## config.mk

```make
export PLATFORM = ihp-sg13g2
export DESIGN_NAME = alu_sort_ctrl
export DESIGN_NICKNAME = d
export VERILOG_FILES = /design/src/rtl/alu_sort_ctrl.sv
export SDC_FILE = /design/constraint.sdc
export NUM_CORES = 1
export LEC_CHECK = 0
export ABC_AREA = 1
export BUFFER_PORTS_ARGS = -buffer_cell sg13g2_buf_2
export CAP_MARGIN = 20
export CORE_MARGIN = 20
export CORE_UTILIZATION = 50
export CTS_BUF_LIST = sg13g2_buf_2
export CTS_CLUSTER_DIAMETER = 200
export DETAILED_ROUTE_END_ITERATION = 8
export PLACE_DENSITY_LB_ADDON = 0.08
export SLEW_MARGIN = 30
export SYNTH_ARGS = -nofsm -noshare
export SYNTH_HDL_FRONTEND = slang
export SYNTH_SLANG_ARGS = --single-unit
```

## constraint.sdc

```tcl
create_clock -name sClk -period 2.16 [get_ports sClk]
set_clock_uncertainty 0.15 [all_clocks]
set_input_delay 0.648 -clock sClk [delete_from_list [all_inputs] [get_ports sClk]]
set_output_delay 0.648 -clock sClk [all_outputs]
set_load 0.01 [all_outputs]
```

## src/rtl/alu_sort_ctrl.sv

```systemverilog
// alu_sort_ctrl: bubble-sort sequencer that sits in front of an 8-bit alu.
// A host loads the array and starts the sort. The block then walks adjacent
// pairs (array[i], array[i+1]) into the alu with A-B selected. It reads back
// the Zero/Negative flags and swaps the pair when A > B. A pass that makes no
// swap ends the sort early.
//
// Ports:
//   sClk, sReset                  clock, async active-high reset
//   sLoadEn/sLoadAddr/sLoadData   array write (IDLE only)
//   sStart                        begin sort (IDLE only)
//   sReadAddr -> sReadData        combinational array readback
//   sBusy, sDone                  busy in CMP/SWAP, one-cycle done pulse
//   sAluA, sAluB, sAluSel         operand/select drive to the alu
//   sAluZero, sAluNegative        alu flags for the current pair
module alu_sort_ctrl #(
  parameter int DATAWIDTH = 8,
  parameter int SELECTION = 3,
  parameter int DEPTH     = 8,
  parameter int ADDRWIDTH = 3
) (
  input  logic                 sClk,
  input  logic                 sReset,
  input  logic                 sLoadEn,
  input  logic [ADDRWIDTH-1:0] sLoadAddr,
  input  logic [DATAWIDTH-1:0] sLoadData,
  input  logic                 sStart,
  input  logic [ADDRWIDTH-1:0] sReadAddr,
  output logic [DATAWIDTH-1:0] sReadData,
  output logic                 sBusy,
  output logic                 sDone,
  output logic [DATAWIDTH-1:0] sAluA,
  output logic [DATAWIDTH-1:0] sAluB,
  output logic [SELECTION-1:0] sAluSel,
  input  logic                 sAluZero,
  input  logic                 sAluNegative
);

  localparam logic [1:0] S_IDLE = 2'd0;
  localparam logic [1:0] S_CMP  = 2'd1;
  localparam logic [1:0] S_SWAP = 2'd2;
  localparam logic [1:0] S_DONE = 2'd3;

  localparam logic [ADDRWIDTH-1:0] LAST     = ADDRWIDTH'(DEPTH - 1);
  localparam logic [SELECTION-1:0] SEL_PASS = '0;
  localparam logic [SELECTION-1:0] SEL_SUB  = SELECTION'(1);

  logic [DATAWIDTH-1:0] r_mem [DEPTH];
  logic [1:0]           r_state;
  logic [ADDRWIDTH-1:0] r_i;
  logic [ADDRWIDTH-1:0] r_bound;
  logic                 r_swapped;

  logic [ADDRWIDTH-1:0] w_ip1;
  logic                 w_swap_needed;
  logic                 w_pass_end;
  logic                 w_finish;
  logic [1:0]           w_adv_state;
  logic [ADDRWIDTH-1:0] w_adv_i;
  logic [ADDRWIDTH-1:0] w_adv_bound;
  logic                 w_adv_clr;

  assign w_ip1         = r_i + 1'b1;
  // A > B exactly when the difference is neither zero nor negative.
  // Equal pairs are never swapped, which keeps the sort stable.
  assign w_swap_needed = !sAluZero && !sAluNegative;
  assign w_pass_end    = (r_i == r_bound - 1'b1);
  // In SWAP, the swap being committed this cycle counts toward the pass
  // even though r_swapped only updates at this edge.
  assign w_finish      = !(r_swapped || (r_state == S_SWAP)) || (r_bound == 1);

  // Next-step decision shared by CMP (no swap) and SWAP: either step to the
  // next pair, or close the pass by shrinking the bound or finishing.
  always_comb begin
    w_adv_state = S_CMP;
    w_adv_i     = w_ip1;
    w_adv_bound = r_bound;
    w_adv_clr   = 1'b0;
    if (w_pass_end) begin
      if (w_finish) begin
        w_adv_state = S_DONE;
        w_adv_i     = r_i;
      end else begin
        w_adv_i     = '0;
        w_adv_bound = r_bound - 1'b1;
        w_adv_clr   = 1'b1;
      end
    end
  end

  always_ff @(posedge sClk or posedge sReset) begin
    if (sReset) begin
      r_state   <= S_IDLE;
      r_i       <= '0;
      r_bound   <= LAST;
      r_swapped <= 1'b0;
      for (int k = 0; k < DEPTH; k++) r_mem[k] <= '0;
    end else begin
      case (r_state)
        S_IDLE: begin
          if (sLoadEn) r_mem[sLoadAddr] <= sLoadData;
          if (sStart) begin
            r_i       <= '0;
            r_bound   <= LAST;
            r_swapped <= 1'b0;
            r_state   <= S_CMP;
          end
        end
        S_CMP: begin
          if (w_swap_needed) begin
            r_state <= S_SWAP;
          end else begin
            r_state <= w_adv_state;
            r_i     <= w_adv_i;
            r_bound <= w_adv_bound;
            if (w_adv_clr) r_swapped <= 1'b0;
          end
        end
        S_SWAP: begin
          r_mem[r_i]   <= r_mem[w_ip1];
          r_mem[w_ip1] <= r_mem[r_i];
          r_swapped    <= ~w_adv_clr;
          r_state      <= w_adv_state;
          r_i          <= w_adv_i;
          r_bound      <= w_adv_bound;
        end
        S_DONE:  r_state <= S_IDLE;
        default: r_state <= S_IDLE;
      endcase
    end
  end

  assign sReadData = r_mem[sReadAddr];
  assign sAluA     = r_mem[r_i];
  assign sAluB     = r_mem[w_ip1];
  assign sAluSel   = (r_state == S_CMP) ? SEL_SUB : SEL_PASS;
  assign sBusy     = (r_state == S_CMP) || (r_state == S_SWAP);
  assign sDone     = (r_state == S_DONE);

endmodule

```

* Yosys cells after proc, flatten, opt, wreduce, memory -nomap -nowiden
Index checks and enable logic that the tools add are counted.
** Storage, ports and cells
- Register bits :: 73
- Input port bits :: 20
- Output and inout bits :: 29
- Logic and storage cells :: 93
** Cells by class
- Add/sub/neg operators :: 2
- Order comparisons :: 7
- Equal/unequal tests :: 9
- Muxes and demuxes :: 42
- Bitwise operators :: 5
- Reduce and logical (&&, ||, !) cells :: 16
** Operator list (number)
- 64-bit bitwise mux :: 3
- 64-bit case mux with 2 select lines :: 1
- 8-bit binary-select mux with 3-bit select :: 3
- 8-bit demux with 3-bit select :: 3
- 8-bit 2-to-1 mux :: 9
- 64-bit 2-to-1 mux :: 1
- 3-bit 2-to-1 mux :: 8
- 3-bit case mux with 3 select lines :: 2
- 4-bit greater-or-equal comparator (second input constant) :: 4
- 3-bit NOT with 4-bit output :: 4
- 4-bit by 1-bit less-than comparator with 1-bit output (second input constant) :: 3
- 2-bit 2-to-1 mux :: 4
- 2-bit != test (second input constant) :: 4
- 2-bit case mux with 4 select lines :: 1
- 1-bit 2-to-1 mux :: 6
- 2-bit == test (second input constant) :: 2
- 1-bit logical AND :: 4
- 4-bit AND reduction :: 1
- 3-bit by 1-bit adder with 3-bit output (second input constant) :: 1
- 3-bit by 1-bit == test with 1-bit output (second input constant) :: 1
- 3-bit == test :: 1
- 1-bit zero test :: 3
- 1-bit logical OR :: 3
- 1-bit case mux with 3 select lines :: 1
- other kinds (8) :: 8

* Depth between registers and ports, before layout
- Word-level depth :: 9
- Mapped depth :: 14
- Mapped depth without buffers :: 11

* Least setup slack after synthesis
Ideal clock, no wire load.
- Path type :: input to output
- Start :: input port sReadAddr[2]
- End :: output port sReadData[4]
- Arrival time :: 1.301 ns
- Required time :: 1.362 ns
- Setup slack :: 0.061 ns
- Cell stages on the path :: 6
- Buffers on the path :: 3
- Cell sequence :: buf_1 buf_1 buf_1 o21ai_1 a21oi_1 a22oi_1
** On the way
- Word-level cells in the longest chain between the ends :: 4
** RTL lines
- start, declared :: line 27 : input logic [ADDRWIDTH-1:0] sReadAddr,
- 3-bit NOT with 4-bit output (implied by the code) :: line 132 : assign sReadData = r_mem[sReadAddr];
- 8-bit binary-select mux with 3-bit select :: line 132
- 8-bit 2-to-1 mux (implied by the code) (2 in series) :: line 132
- end, declared :: line 28 : output logic [DATAWIDTH-1:0] sReadData,
Every way passes these cells. The select of a mux whose other input is x is not followed.

* Worst setup path in the final report
- Start :: register r_i[0]
- End :: output port sAluB[4]
** On the way
- Word-level cells in the longest chain between the ends :: 5
** RTL lines
- start, declared :: line 49 : logic [ADDRWIDTH-1:0] r_i;
- start signal, assigned :: line 113 : r_i <= w_adv_i;
- start signal, assigned :: line 123 : r_i <= w_adv_i;
- 3-bit by 1-bit adder with 3-bit output :: line 62 : assign w_ip1 = r_i + 1'b1;
- 3-bit NOT with 4-bit output (implied by the code) :: line 134 : assign sAluB = r_mem[w_ip1];
- 8-bit binary-select mux with 3-bit select :: line 134
- 8-bit 2-to-1 mux (implied by the code) (2 in series) :: line 134
- end, declared :: line 32 : output logic [DATAWIDTH-1:0] sAluB,
Every way passes these cells. The select of a mux whose other input is x is not followed.

==> results.sh <==
export IMPL_dr_pass1_iters=4
export IMPL_pwr_share_clk_pct=6.0
export IMPL_crit_path_start_kind="flip-flop"
export IMPL_clk_pin_slew_ns=0.06
export IMPL_track_usage_pct=12.5
export IMPL_metal2Wirelength_mm=15.2
export IMPL_violations="fanout limit, setup timing"
export IMPL_drive_above_1_share_pct=17.2
export IMPL_place_hpwl_mm=27.6
export IMPL_cts_sinks=73
export IMPL_dieWidth_um=194
export IMPL_grt_pass1_vias=7589
export IMPL_synth_area_top_cells="dfrbpq_1 30%, nand2_1 15%, a21oi_1 12%"
export IMPL_vdd_drop_max_v=0.00860
export IMPL_internal_power_mw=4.80
export IMPL_period_needed_ns=2.26
export IMPL_yosysTopAreaCellShare_pct=30.1
export IMPL_routed_wl_mm=34.5
export IMPL_ios=49
export IMPL_p_leak_nw=647
export IMPL_final_cells=1233
export IMPL_crit_required_ns=1.36
export IMPL_drv_fanout=1
export IMPL_vias_per_cell=6.33
export IMPL_synth_seq_area_share_pct=30.1
export IMPL_numPortBuffers=46
export IMPL_die_h_um=194
export IMPL_final_core_util_pct=59.3
export IMPL_holdBufCountCts=0
export IMPL_n_tap_cell=0
export IMPL_reg2reg_slack_ns=0.10
export IMPL_dr_first_iter_drc_count=590
export IMPL_initial_core_util_pct=51.2
export IMPL_dieArea_um2=37700
export IMPL_fmax_mhz=443
export IMPL_cts_inserted_buffers=17
export IMPL_grt_max_degree=17
export IMPL_area_delta_synth_final_pct=15.9
export IMPL_metal4_usage_pct=0.275
export IMPL_wl_metal4_mm=1.75
export IMPL_yosys_warnings=1
export IMPL_cp_arrival_ns=1.46
export IMPL_dpl_cell_count=1143
export IMPL_wl_per_cell_um=28.0
export IMPL_fin_ws_ns=-0.0979
export IMPL_dr_total_vias=7807
export IMPL_max_slew_worst_pin_slew_ns=0.519
export IMPL_critical_path_class="reg -> out"
export IMPL_fin_crit_sh_pct=105
export IMPL_setup_viol=16
export IMPL_cts_root_buffer="buf_2"
export IMPL_run_status="complete, but fails checks"
export IMPL_cts_max_path_buffers=2
export IMPL_clk_latency_ns=0.39
export IMPL_globalRoute_busiestLayer="Metal2"
export IMPL_cp_max_fo=6
export IMPL_ys_ff_latch=73
export IMPL_grt_pass1_wl_mm=51.9
export IMPL_h_tree_depth=4
export IMPL_rows=40
export IMPL_slew_violations=0
export IMPL_grtUsagemetal2_pct=27.3
export IMPL_metal3_length_mm=17.4
export IMPL_antenna_found_initial=0
export IMPL_metal3_usage_pct=22.6
export IMPL_drc=0
export IMPL_power_frac_comb_pct=56.2
export IMPL_maxCapViolCount=0
export IMPL_finalSetupTns_ns=-0.871
export IMPL_hold_viol=0
export IMPL_core_area_um2=23200
export IMPL_drtAntennaViolNets=0
export IMPL_p_seq_share_pct=37.8
export IMPL_diodes=0
export IMPL_p_sw_share_pct=44.0
export IMPL_synthDistinctLibCells=30
export IMPL_final_nets=1248
export IMPL_p_switching_mw=3.78
export IMPL_worstSetupEndpointType="output port"
export IMPL_synth_area_um2=11900
export IMPL_min_path_type="reg -> reg"
export IMPL_cts_tree="built"
export IMPL_grt_overflow=0
export IMPL_synth_top_area_cell="dfrbpq_1"
export IMPL_place_gp_congestion=0.589
export IMPL_grt_setup_unrepaired="yes"
export IMPL_avgSynthCellArea_um2=11.5
export IMPL_relSlewSlack_pct=79.3
export IMPL_synthCells=1034
export IMPL_power_density_nw_per_um2=624
-- through the flow --
stage	instance area, um^2	setup WS (ns)	power, mW	hold slack (ns)
floorplan	11900	0.0605	5.86	0.130
global placement	12500	0.0117	7.30	0.143
detailed placement	12500	0.0111	7.32	0.143
CTS	13400	-0.0958	8.22	0.163
global route	13800	-0.213	9.14	0.179
finish	13800	-0.0979	8.58	0.166
-- cell usage after synthesis, drive strengths merged --
master,number
tielo,1
xnor2,4
buf,73
or2,1
a21oi,161
nor2b,28
and2,16
nand3b,3
nand3,59
nor3,21
o21ai,76
a21o,2
inv,77
xor2,2
nand2,270
dfrbpq,73
nor2,118
nand2b,16
a22oi,30
nand4,2
or3,1
-- cells in the final DEF (no fill, tap or decap), drive strengths merged, types with 3 or more instances in the layout --
cell type,count
nand2,270
nand2b,16
nor3,21
dfrbpq,73
nand3,59
nor2,118
nand3b,3
nor2b,28
o21ai,76
xnor2,4
a21oi,161
buf,264
and2,16
inv,84
a22oi,30
-- routing by layer --
metal | share of wire [%] | up-vias
Metal4 | 5.1 | 20
Metal2 | 44 | 3645
Metal1 | - | 3825
Metal5 | 0.49 | -
Metal3 | 50 | 317
-- power groups by stage --
stage | clock, mW | combinational [mW] | sequential [mW]
after global placement | 0 | 4.06 | 3.24
after detailed placement | 0 | 4.08 | 3.24
after global routing | 0.578 | 5.27 | 3.29
after CTS | 0.512 | 4.49 | 3.22
after floorplan | 0 | 2.88 | 2.98
final | 0.517 | 4.82 | 3.24
-- critical path, cell delays in order (launching register included) --
cell      delay [ns]
dfrbpq_2        0.27
buf_2           0.12
nor2_2          0.05
buf_4           0.10
nand2_1         0.04
o21ai_1         0.07
inv_1           0.06
nand3_1         0.18
and2_1          0.13
buf_2           0.08
-- cells by family after synthesis --
family                    Yosys count  share of synthesized area (%)
DFF                                73                           30.1
AOI/OAI and AO/OA                 269                           21.1
and+or+nand+nor                   535                           36.5
xor gates and xnor gates            6                          0.733
buffers and inverters             150                           11.5
other                               1                         0.0611
-- sequential cells by signal, indices dropped and copies added, names as in the netlist --
| name | count |
|---|---|
| r_mem | 64 |
| r_bound | 3 |
| r_i | 3 |
| r_state | 2 |
| r_swapped | 1 |
-- layout make-up --
| class | count | area, um^2 |
|---|---|---|
| tie cells | 2 | 14.5 |
| multi-input cells | 810 | 7090 |
| clock inverters | 7 | 38.1 |
| clock buffers | 17 | 154 |
| flip-flops and latches | 73 | 3580 |
| inverters | 77 | 510 |
| fillers | 1396 | 9460 |
| repair buffers | 247 | 2380 |
-- worst paths after layout --
path,start,end,cells after the start
worst min register to register,r_mem[27],r_mem[27],2
worst min-delay path,r_mem[27],r_mem[27],2
worst max-delay path,r_i[0],sAluB[4],9
worst max register to register,r_i[0],r_mem[3],22
min in group asynchronous,sReset,r_mem[44],2
max in group asynchronous,sReset,r_mem[0],4
-- repair_timing --
item                                    in CTS  in global routing
setup buffers                               45                 25
resized for setup                           69                 33
pin swaps                                   21                 29
endpoints found under the setup margin      16                 28
Power figures use the tool's default switching activity.
